File: src/rtl/trng_pkg.sv
// Shared types and default widths for the TRNG entropy source blocks.
package trng_pkg;

    typedef enum logic [1:0] {
        IDLE    = 2'd0,
        COLLECT = 2'd1,
        HOLD    = 2'd2
    } ro_sampler_state_t;

    localparam int TRNG_WORD_W = 32;
    localparam int TRNG_NUM_RO = 8;

endpackage

File: src/rtl/ro_sync.sv
// N-bit two-flop synchronizer for asynchronous oscillator outputs.
module ro_sync #(
    parameter int N = 1
) (
    input  logic         clk_i,
    input  logic [N-1:0] d_i,
    output logic [N-1:0] q_o
);

    (* ASYNC_REG = "TRUE" *) logic [N-1:0] s1_q;
    (* ASYNC_REG = "TRUE" *) logic [N-1:0] s2_q;

    always_ff @(posedge clk_i) begin
        s1_q <= d_i;
        s2_q <= s1_q;
    end

    assign q_o = s2_q;

endmodule

File: src/rtl/ro_sampler.sv
// Ring oscillator sampler: XOR-combined raw bits packed into words on a valid/ready stream.
// Define RO_SAMPLER_VN_EN to insert a von Neumann corrector ahead of the shift register.
module ro_sampler
    import trng_pkg::*;
#(
    parameter int NUM_RO = TRNG_NUM_RO,
    parameter int WORD_W = TRNG_WORD_W,
    parameter int DIV_W  = 8
) (
    input  logic              clk_i,
    input  logic              rst_n_i,
    input  logic              en_i,
    input  logic [DIV_W-1:0]  div_i,
    input  logic [NUM_RO-1:0] ro_in_i,
    output logic [NUM_RO-1:0] ro_ctrl_o,
    output logic [WORD_W-1:0] rnd_data_o,
    output logic              rnd_valid_o,
    input  logic              rnd_ready_i
);

    localparam int BC_W = $clog2(WORD_W);

    ro_sampler_state_t state_q, state_d;
    logic [DIV_W-1:0]  dcnt_q, dcnt_d, div_q, div_d;
    logic [BC_W-1:0]   bcnt_q, bcnt_d;
    logic [WORD_W-1:0] shreg_q, shreg_d, data_q, data_d;
    logic [NUM_RO-1:0] ctrl_q, ctrl_d;
    logic              valid_q, valid_d;

    logic [NUM_RO-1:0] ro_sync_w;
    logic              raw_bit, wrap, tick, hs, load, bit_vld, bit_val;
    logic [WORD_W-1:0] word, load_word;

    ro_sync #(.N(NUM_RO)) u_sync (
        .clk_i (clk_i),
        .d_i   (ro_in_i),
        .q_o   (ro_sync_w)
    );

    assign raw_bit = ^ro_sync_w;
    assign wrap    = (dcnt_q == div_q);
    assign tick    = en_i && (state_q == COLLECT) && wrap;
    assign hs      = valid_q && rnd_ready_i;
    assign word    = {shreg_q[WORD_W-2:0], bit_val};

`ifdef RO_SAMPLER_VN_EN
    logic vn_ph_q, vn_ph_d, vn_first_q, vn_first_d;

    // Pairs 01 -> 0 and 10 -> 1 emit the first bit of the pair; equal pairs are dropped.
    always_comb begin
        vn_ph_d    = vn_ph_q;
        vn_first_d = vn_first_q;
        bit_vld    = 1'b0;
        bit_val    = vn_first_q;
        if (!en_i) begin
            vn_ph_d    = 1'b0;
            vn_first_d = 1'b0;
        end else if (tick) begin
            if (!vn_ph_q) begin
                vn_ph_d    = 1'b1;
                vn_first_d = raw_bit;
            end else begin
                vn_ph_d = 1'b0;
                bit_vld = vn_first_q ^ raw_bit;
            end
        end
    end

    always_ff @(posedge clk_i) begin
        if (!rst_n_i) begin
            vn_ph_q    <= 1'b0;
            vn_first_q <= 1'b0;
        end else begin
            vn_ph_q    <= vn_ph_d;
            vn_first_q <= vn_first_d;
        end
    end
`else
    assign bit_vld = tick;
    assign bit_val = raw_bit;
`endif

    always_comb begin
        state_d   = state_q;
        dcnt_d    = dcnt_q;
        div_d     = div_q;
        bcnt_d    = bcnt_q;
        shreg_d   = shreg_q;
        data_d    = data_q;
        ctrl_d    = ctrl_q;
        valid_d   = valid_q && !hs;
        load      = 1'b0;
        load_word = word;
        if (!en_i) begin
            state_d = IDLE;
            dcnt_d  = '0;
            bcnt_d  = '0;
            shreg_d = '0;
            div_d   = div_i;
        end else begin
            case (state_q)
                IDLE: state_d = COLLECT;
                COLLECT: begin
                    if (bit_vld) begin
                        if (bcnt_q == BC_W'(WORD_W - 1)) begin
                            bcnt_d = '0;
                            if (!valid_q || hs) begin
                                load    = 1'b1;
                                shreg_d = '0;
                            end else begin
                                shreg_d = word;
                                state_d = HOLD;
                            end
                        end else begin
                            bcnt_d  = bcnt_q + 1'b1;
                            shreg_d = word;
                        end
                    end
                end
                HOLD: begin
                    if (hs) begin
                        load      = 1'b1;
                        load_word = shreg_q;
                        shreg_d   = '0;
                        state_d   = COLLECT;
                    end
                end
                default: state_d = IDLE;
            endcase
            // The divider keeps running from the first enabled cycle, frozen only while a word waits.
            if (state_q != HOLD) begin
                dcnt_d = wrap ? '0 : dcnt_q + 1'b1;
                if (wrap) div_d = div_i;
            end
        end
        if (load) begin
            data_d  = load_word;
            valid_d = 1'b1;
            ctrl_d  = load_word[NUM_RO-1:0];
        end
    end

    always_ff @(posedge clk_i) begin
        if (!rst_n_i) begin
            state_q <= IDLE;
            dcnt_q  <= '0;
            div_q   <= '0;
            bcnt_q  <= '0;
            shreg_q <= '0;
            data_q  <= '0;
            ctrl_q  <= '0;
            valid_q <= 1'b0;
        end else begin
            state_q <= state_d;
            dcnt_q  <= dcnt_d;
            div_q   <= div_d;
            bcnt_q  <= bcnt_d;
            shreg_q <= shreg_d;
            data_q  <= data_d;
            ctrl_q  <= ctrl_d;
            valid_q <= valid_d;
        end
    end

    assign ro_ctrl_o   = ctrl_q;
    assign rnd_data_o  = data_q;
    assign rnd_valid_o = valid_q;

endmodule

File: config.mk
export PLATFORM = asap7
export DESIGN_NAME = ro_sampler
export DESIGN_NICKNAME = d
export VERILOG_FILES = /design/src/rtl/trng_pkg.sv /design/src/rtl/ro_sync.sv /design/src/rtl/ro_sampler.sv
export SDC_FILE = /design/constraint.sdc
export NUM_CORES = 1
export LEC_CHECK = 0
export ABC_CLOCK_PERIOD_IN_PS = 250
export BUFFER_PORTS_ARGS = -buffer_cell BUFx2_ASAP7_75t_R
export CORE_ASPECT_RATIO = 1.4
export CORE_MARGIN = 2
export CORE_UTILIZATION = 55
export CORNER = BC
export CTS_CLUSTER_SIZE = 30
export DETAILED_ROUTE_END_ITERATION = 8
export GPL_ROUTABILITY_DRIVEN = 0
export HOLD_SLACK_MARGIN = 15.0
export PLACE_DENSITY_LB_ADDON = 0.12
export SLEW_MARGIN = 10
export SYNTH_ARGS = -nofsm -noshare
export SYNTH_HDL_FRONTEND = slang
export SYNTH_SLANG_ARGS = --single-unit
File: constraint.sdc
# times in ps, capacitances in fF
create_clock -name clk_i -period 250 [get_ports clk_i]
set_clock_uncertainty 5 [all_clocks]
set_input_delay 50 -clock clk_i [delete_from_list [all_inputs] [get_ports clk_i]]
set_output_delay 50 -clock clk_i [all_outputs]
set_load 2 [all_outputs]
After elaboration in Yosys (flattened, before gate mapping)

Cells that the tools add are included.

$add $sub $neg: 2
Equal/unequal tests: 11
Mux-type cells: 25
Reduce and logical (&&, ||, !) cells: 15

Operators with widths:

| operator                                               | number |
|---|---|
| 2-to-1 mux 32 bit                                      | 7 |
| one-hot mux 32 bit (2 select lines)                    | 1 |
| 2-to-1 mux 8 bit                                       | 4 |
| adder 8 x 1 -> 8 bit (second input constant)           | 1 |
| equality test 8 bit                                    | 1 |
| 2-to-1 mux 2 bit                                       | 4 |
| inequality test 2 bit (second input constant)          | 4 |
| XOR reduction 8 bit                                    | 1 |
| 2-to-1 mux 1 bit                                       | 6 |
| inequality test 2 x 1 -> 1 bit (second input constant) | 3 |
| one-hot mux 2 bit (3 select lines)                     | 1 |
| AND reduction 2 bit                                    | 3 |
| adder 5 x 1 -> 5 bit (second input constant)           | 1 |
| equality test 5 bit (second input constant)            | 1 |
| 2-to-1 mux 5 bit                                       | 1 |
| logical AND 1 bit                                      | 4 |
| AND reduction 4 bit                                    | 1 |
| AND reduction 3 bit                                    | 1 |
| equality test 2 x 1 -> 1 bit (second input constant)   | 1 |
| equality test 2 bit (second input constant)            | 1 |
| zero test 1 bit                                        | 2 |
| zero test 2 bit                                        | 1 |
| one-hot mux 1 bit (2 select lines)                     | 1 |
| nonzero test 2 bit                                     | 1 |
| logical OR 1 bit                                       | 1 |

Bits in registers: 112
Input bits: 20
Logic and storage cells: 63

Logic depth before layout (Yosys ltp)

Gate-level depths: netlist (run 1).

Depth in word-level cells: 8
Depth in mapped cells: 8
Mapped depth without buffers: 5

By module

Synthesis (run 1) repeated with hierarchy kept, for this count alone.

Cell total of the unflattened synthesis: 569
Area total of the unflattened synthesis: 73.090 µm²

Modules (own cells, without submodules):

| module     | instances | cells each | area each (µm²) | sequential area each (µm²) |
|---|---|---|---|---|
| ro_sampler | 1         | 537        | 67.258          | 25.661 |
| ro_sync    | 1         | 32         | 5.832           | 4.666 |

Worst setup path before layout (run 1)

OpenSTA, ideal clock, no wires.

Path kind: reg2reg
Start: register dcnt_q[0]
End: register valid_q, in the netlist rnd_valid_o
Library setup time: 15.1 ps
Arrival time: 201.5 ps
Required time: 229.9 ps
Setup slack: 28.4 ps
Stages on the path, launching flop included: 9
Path buffers: 3
Path through: DFFHQNx1 > BUFx6f > XOR2x1 > OR5x1 > OR5x1 > BUFx6f > NAND2x2 > BUFx6f > OA21x2

Longest elaborated chain between the ends: 6

RTL lines:

| what                               | line              | RTL |
|---|---|---|
| start: declaration                 | ro_sampler.sv:24  | `logic [DIV_W-1:0] dcnt_q, dcnt_d, div_q, div_d;` |
| start signal: assignment           | ro_sampler.sv:155 | `dcnt_q <= dcnt_d;` |
| equality test 8 bit                | ro_sampler.sv:41  | `assign wrap = (dcnt_q == div_q);` |
| logical AND 1 bit                  | ro_sampler.sv:42  | `assign tick = en_i && (state_q == COLLECT) && wrap;` |
| 2-to-1 mux 1 bit                   | ro_sampler.sv:104 | `if (bit_vld) begin` |
| one-hot mux 1 bit (2 select lines) | ro_sampler.sv:101 | `case (state_q)` |
| 2-to-1 mux 1 bit                   | ro_sampler.sv:94  | `if (!en_i) begin` |
| 2-to-1 mux 1 bit                   | ro_sampler.sv:136 | `if (load) begin` |
| end signal: assignment             | ro_sampler.sv:161 | `valid_q <= valid_d;` |
| end: declaration                   | ro_sampler.sv:28  | `logic valid_q, valid_d;` |

No other way between the ends.
A chain may end at the register's enable or synchronous reset.

Worst setup path after layout (run 1)

Start: register dcnt_q[6]
End: register data_q[5], in the netlist rnd_data_o[5]

Longest elaborated chain between the ends: 5

RTL lines:

| what                               | line              | RTL |
|---|---|---|
| equality test 8 bit                | ro_sampler.sv:41  |  |
| logical AND 1 bit                  | ro_sampler.sv:42  |  |
| 2-to-1 mux 1 bit                   | ro_sampler.sv:104 |  |
| one-hot mux 1 bit (2 select lines) | ro_sampler.sv:101 |  |
| 2-to-1 mux 1 bit                   | ro_sampler.sv:94  |  |
| end signal: assignment             | ro_sampler.sv:159 | `data_q <= data_d;` |
| end: declaration                   | ro_sampler.sv:26  | `logic [WORD_W-1:0] shreg_q, shreg_d, data_q, data_d;` |

No other way between the ends.

==> run metrics, run 1 <==
Ports 61; Hold Vio Cnt, Final 0; root buf cell BUFx4; CTS tree done; post-synthesis instance total 565; Initial Util 0.568; delay-heaviest family, CP simple AND/OR/NAND/NOR gates; multi-input combinational cell area 34.3 sq um; Worst IR Drop VDD 7.54 mV; area share of fa/ha/maj cells after synthesis 0; grt ovf 0; NumNets Final 656; total track usage 0.0635; fin util 0.649; register area share after synthesis 0.420; post-synthesis simple-gate area fraction 0.242; row count 49; first-pass GRT wire length 2.08 mm; vias per cell 6.58; CTS HTree Levels 3; Tcrit/Tclk final 0.913; Peak Freq 4380 MHz; DR vias 4863; critical path data required time 295 ps; iteration count of the initial detailed-routing pass 4; # DRC 0; Critical Path Sink Type register; number of global-route vias before repair 4609; Leakage 57.1 nW; TNS Setup 0 ps; post-route minimum period 228 ps; reg-to-reg setup timing slack 22 ps; commonest cells after routing, fill and taps aside 104 x DFFHQNx1, 92 x BUFx2, 76 x INVx1; post-synthesis xor/xnor area fraction 0.0535; hpwl dp 867 microns; largest stage delay on the critical path 52 ps; Core Footprint 127 sq um; filler instances 711; Die Span Y 17.6 microns; synthesized-area fraction occupied by ao, oa, aoi and oai cells 0.179; most common cell after layout, fill and taps aside DFFHQNx1; HP Class in -> reg; status complete, no violations; hold path cells 3; largest net degree at the start of global routing 57; Routed Antenna Nets 0; area growth from synthesis to layout 14.1%; Finished Layout Cells 739; Worst R2R Path Depth 6; IO buf count 60; full die area 240 sq um; Pwr Density 15000 nW/um^2; Synth Area per Inst 0.128 sq um; Slew @ Worst Pin 95.6 ps; crit path cell chain XOR2x2, OR4x1, OR5x1, BUFx6f, AND4x1, AO21x2; CP Max Fanout 33; post-synthesis cell type count 30; share of cells above drive strength 1 0.427; ant diodes 0; yosys warns 1; number of buffers created by CTS 9; iteration-0 DRC count of the detailed router 101; crit path max-delay cell type DFFHQNx1; Yosys reg bits 104; Cells after DPL 691; Max Root-Sink Buffers 2; max cap viols 0; worst r2r src dcnt_q[6]; Slew headroom 0.701; register area 30.3 sq um; post-synthesis cell area 72.3 sq um; clock-pin slew on the worst setup and hold paths 23 ps; clk sink count 104; syn nets 585; critical setup path kind reg -> reg; Worst-Skew Late Latency 51 ps; drt wl/cell 1.72 microns; final slew viol count 0; largest family of logic cells by synthesized area simple AND/OR/NAND/NOR gates; total wire length 1.27 mm; DIE WIDTH 13.7 microns; Setup Viol. Count Final 0; RR Endpoint rnd_data_o[5]; PostCTS Resize Cnt 0; Setup crit start kind register; CP bufs+invs 1; hold wc startpoint en_i; worst path arrival time 273 ps; Endpoint, Worst Hold state_q[1]; RSZ-0062 raised after global routing false
what timing repair did:
item | in CTS | in global routing
hold buffers | 31 | 1
endpoints found under the hold margin | 16 | 1
setup buffers | 0 | 0
through the flow:
step	setup slack (ps)	hold WS (ps)	cell area (sq um)	total power, mW
floorplan	28.4	23.2	72.3	0.743
global placement	21.4	23.2	77.3	0.754
detailed placement	18.0	23.4	77.3	0.755
CTS	23.5	15.1	82.4	1.24
global route	18.3	18.7	82.5	1.26
finish	21.8	19.7	82.5	1.24
kinds of logic after synthesis:
group | Yosys count
and+or+nand+nor | 191
buffers and inverters | 127
AOI/OAI and AO/OA | 119
DFF | 104
xor gates and xnor gates | 24
worst min-delay path, stage by stage:
cell and delay (ps):
BUFx2 15, NAND2x1 13, AOI211x1 9
layer usage:
metal / vias to the layer above / GRT usage / routed length (microns)
M7: - / 0 / 0
M6: 0 / 0 / 0
M5: 0 / 0.0220 / 40
M4: 43 / 0.0158 / 64
M3: 161 / 0.138 / 656
M2: 2639 / 0.131 / 507
M1: 2020 / - / -
final cells by class:
type                            count  area share
Clock buffer                       14      0.0299
Clock inverter                      2     0.00513
Inverter                           76      0.0403
Multi-Input combinational cell    334       0.416
Sequential cell                   104       0.368
Tap cell                           98      0.0346
Timing Repair Buffer              111       0.106
cells in the mapped netlist, drive strengths merged:
library cell / number / share of area
OA31: 1 / 0.0030
AND3: 42 / 0.051
XNOR2: 16 / 0.036
NOR2: 2 / 0.0024
AOI211: 2 / 0.0048
NAND2: 51 / 0.063
AO21: 63 / 0.082
BUF: 51 / 0.060
OA21: 3 / 0.0042
AND4: 33 / 0.047
AO32: 1 / 0.0016
AND2: 40 / 0.048
OR3: 9 / 0.011
OR2: 5 / 0.0061
DFFHQN: 104 / 0.42
AND5: 2 / 0.0032
INV: 76 / 0.046
NOR3: 1 / 0.0022
OA22: 1 / 0.0020
OR5: 4 / 0.0065
XOR2: 8 / 0.018
OAI21: 5 / 0.0081
AO211: 2 / 0.0065
OR4: 2 / 0.0028
OA211: 41 / 0.066
sequential cells by signal, summed over array words and instances (netlist names):
register and count:
rnd_data_o 32, shreg_q 32, div_q 8, u_sync.s1_q 8, dcnt_q 8, bcnt_q 5
rnd_valid_o 1, state_q 2, u_sync.q_o 8
how the worst max path moves through the flow:
stage | from | slack (ps) | endpoint | cells after the start
2_1_floorplan | dcnt_q[0] | 28 | rnd_valid_o | 8
3_3_place_gp | en_i | 21 | rnd_data_o[4] | 7
3_5_place_dp | en_i | 18 | rnd_data_o[0] | 7
4_1_cts | dcnt_q[6] | 23 | rnd_data_o[5] | 6
5_1_grt | dcnt_q[6] | 18 | shreg_q[26] | 5
6_report | dcnt_q[6] | 22 | rnd_data_o[5] | 6
power breakdown:
group / switching (mW) / internal (mW) / total (mW) / leakage [nW]
logic: 0.0465 / 0.0558 / 0.102 / 37.9
registers: 0.00870 / 0.630 / 0.639 / 16.9
clock network: 0.223 / 0.272 / 0.495 / 2.39
No activity file was read; power rests on OpenSTA's default activity.
==> inputs of run 2 (changes only) <==
--- a/config.mk
+++ b/config.mk
@@ -5,11 +5,12 @@
 export SDC_FILE = /design/constraint.sdc
 export NUM_CORES = 1
 export LEC_CHECK = 0
+export ABC_AREA = 1
 export ABC_CLOCK_PERIOD_IN_PS = 250
 export BUFFER_PORTS_ARGS = -buffer_cell BUFx2_ASAP7_75t_R
 export CORE_ASPECT_RATIO = 1.4
 export CORE_MARGIN = 2
-export CORE_UTILIZATION = 55
+export CORE_UTILIZATION = 30
 export CORNER = BC
 export CTS_CLUSTER_SIZE = 30
 export DETAILED_ROUTE_END_ITERATION = 8
==> run 2 against run 1 <==
Cell count grew 19%; sequential power is essentially flat; register-to-register slack lost 7 ps; sequential cell count is the same; count of clock-buffer cells in the layout shrank 3; design area grew 13%; die area grew 73%; critical endpoint is now shreg_q[7]; largest cell class unchanged; highest routed layer unchanged.
==> run metrics, run 2 <==
status complete, no violations; drt wl/cell 1.64 microns; syn nets 661; critical setup path kind reg -> reg; Hold Vio Cnt, Final 0; M2 GRT Util 0.0888; CP bufs+invs 1; post-synthesis cell area 80.5 sq um; post-synthesis xor/xnor area fraction 0.0520; clk sink count 104; Setup Viol. Count Final 0; total track usage 0.0433; largest family of logic cells by synthesized area simple AND/OR/NAND/NOR gates; row count 71; post-synthesis simple-gate area fraction 0.301; Die Span Y 23.4 microns; ant diodes 0; # DRC 0; Core Footprint 264 sq um; final slew viol count 0; post-synthesis cell type count 27; cell with the most instances after synthesis NOR2x1; IO buf count 60; number of global-route vias before repair 4935; NumNets Final 752; share of cells above drive strength 1 0.270; CTS HTree Levels 3; Worst IR Drop VDD 3.10 mV; ys flop type DFFHQNx1; M2 Wirelength 580 microns; Synth area leader DFFHQNx1; largest stage delay on the critical path 53 ps; Worst R2R Path Depth 8; reg-to-reg setup timing slack 15 ps; iteration count of the initial detailed-routing pass 2; Initial Util 0.305; Leakage 57.5 nW; grt ovf 0; synthesized-area fraction occupied by ao, oa, aoi and oai cells 0.174; Critical Path Sink Type register; Pwr Density 12700 nW/um^2; combinational power share 0.107; Yosys reg bits 104; PostCTS Resize Cnt 0; Async SR Flop Fraction 0; post-route minimum period 235 ps; CTS tree done; HP Class in -> reg; M4 GRT Util 0.0138; share of the synthesized area in the top cell type 0.377; largest net degree at the start of global routing 42; commonest cells after routing, fill and taps aside 141 x NOR2x1, 104 x DFFHQNx1, 99 x BUFx2; Worst-Skew Late Latency 53 ps; RSZ-0062 raised after global routing false; hpwl dp 1.07 mm; M3 routed WL 740 microns; worst r2r src dcnt_q[7]; Flop pwr share 0.544; DR vias 4892; Hold Buf Count CTS 37; crit path cell chain XOR2x2, NOR2x1, NAND2x2, NOR3x2, NOR2x2, BUFx3, NAND2x1, AOI21x1; Endpoint, Worst Hold div_q[1]; Worst Setup Slack, final 14.9 ps; Routed Antenna Nets 0; setup bufs post-CTS 0; Peak Freq 4250 MHz; top post-synthesis cells by area DFFHQNx1 38%, NOR2x1 15%, AOI21x1 7.1%; Max Root-Sink Buffers 2; total wire length 1.44 mm; yosys warns 1; Switching Fraction 0.271; Tcrit/Tclk final 0.940; top cells by count, synth 141 x NOR2x1, 104 x DFFHQNx1, 87 x INVx1; Setup crit start kind register; full die area 417 sq um; crit path max-delay cell type DFFHQNx1; clock-pin slew on the worst setup and hold paths 26 ps; area share of fa/ha/maj cells after synthesis 0; register area share after synthesis 0.377; RR Endpoint shreg_q[7]; number of buffers created by CTS 9; Slew headroom 0.738; most common cell after layout, fill and taps aside NOR2x1; root buf cell BUFx4; area growth from synthesis to layout 15.3%; iteration-0 DRC count of the detailed router 50; max cap viols 0; worst path arrival time 269 ps; Slew @ Worst Pin 84.0 ps; Internal Pwr Total 0.857 mW; GR peak layer M3; delay-heaviest family, CP simple AND/OR/NAND/NOR gates; vias per cell 5.57; first-pass GRT wire length 2.36 mm; M3 Track Usage GR 0.0927; Ports 61; Critical Path Start dcnt_q[7]; TNS Setup 0 ps; critical path data required time 284 ps; Clock Power Share 0.349; Psw 0.319 mW; M4 wire len 79 microns; hold path cells 4; DIE WIDTH 17.8 microns; Place WS 19.1 ps; Synth Area per Inst 0.126 sq um; post-synthesis instance total 641; CP Max Fanout 18; hold wc startpoint div_i[1]
run 2: cell type report:
cell class,count,area (sq um)
flip-flops and latches,104,30.3
fillers,1283,171
inverters,89,3.95
multi-input cells,407,42.5
well taps,142,4.14
clock buffers,11,1.47
clock inverters,5,0.744
repair buffers,121,9.67
run 2: how the worst max path moves through the flow:
stage | endpoint | slack [ps] | cells past startpoint
after detailed placement | shreg_q[7] | 19 | 9
after global placement | shreg_q[1] | 21 | 9
after CTS | shreg_q[7] | 17 | 8
final | shreg_q[7] | 15 | 8
after floorplan | shreg_q[22] | 39 | 9
after global routing | rnd_data_o[19] | 6 | 8
run 2: metal layers:
metal  vias up  part of all wire
M7           -                 0
M3         131              0.51
M6           0                 0
M5           0             0.030
M2        2592              0.40
M4          44             0.055
M1        2125                 -
run 2: stage by stage:
| step | power, mW | cell area, sq um | hold slack [ps] | cells | utilization |
|---|---|---|---|---|---|
| finish | 1.18 | 92.8 | 17.8 | 879 | 0.352 |
| global route | 1.21 | 92.8 | 15.0 | 879 | 0.352 |
| CTS | 1.19 | 92.7 | 15.2 | 877 | 0.351 |
| detailed placement | 0.779 | 87.8 | 23.6 | 824 | 0.332 |
| global placement | 0.778 | 87.8 | 23.4 | 824 | 0.332 |
| floorplan | 0.760 | 80.5 | 23.2 | 641 | - |
run 2: kinds of logic after synthesis:
family,Yosys count
AND/OR/NAND/NOR,252
buffers and inverters,130
AO/OA/AOI/OAI,129
flip-flops,104
XOR/XNOR,26
run 2: worst min-delay path, stage by stage:
cell and delay [ps]:
BUFx2 11, BUFx2 13, OAI21x1 8, AOI21x1 6
run 2: power by group through the flow:
stage               clock network (mW)  logic [mW]  registers [mW]
global route                     0.441       0.132           0.641
finish                           0.411       0.125           0.640
global placement                     0       0.113           0.665
floorplan                            0      0.0959           0.665
CTS                              0.420       0.126           0.640
detailed placement                   0       0.114           0.665
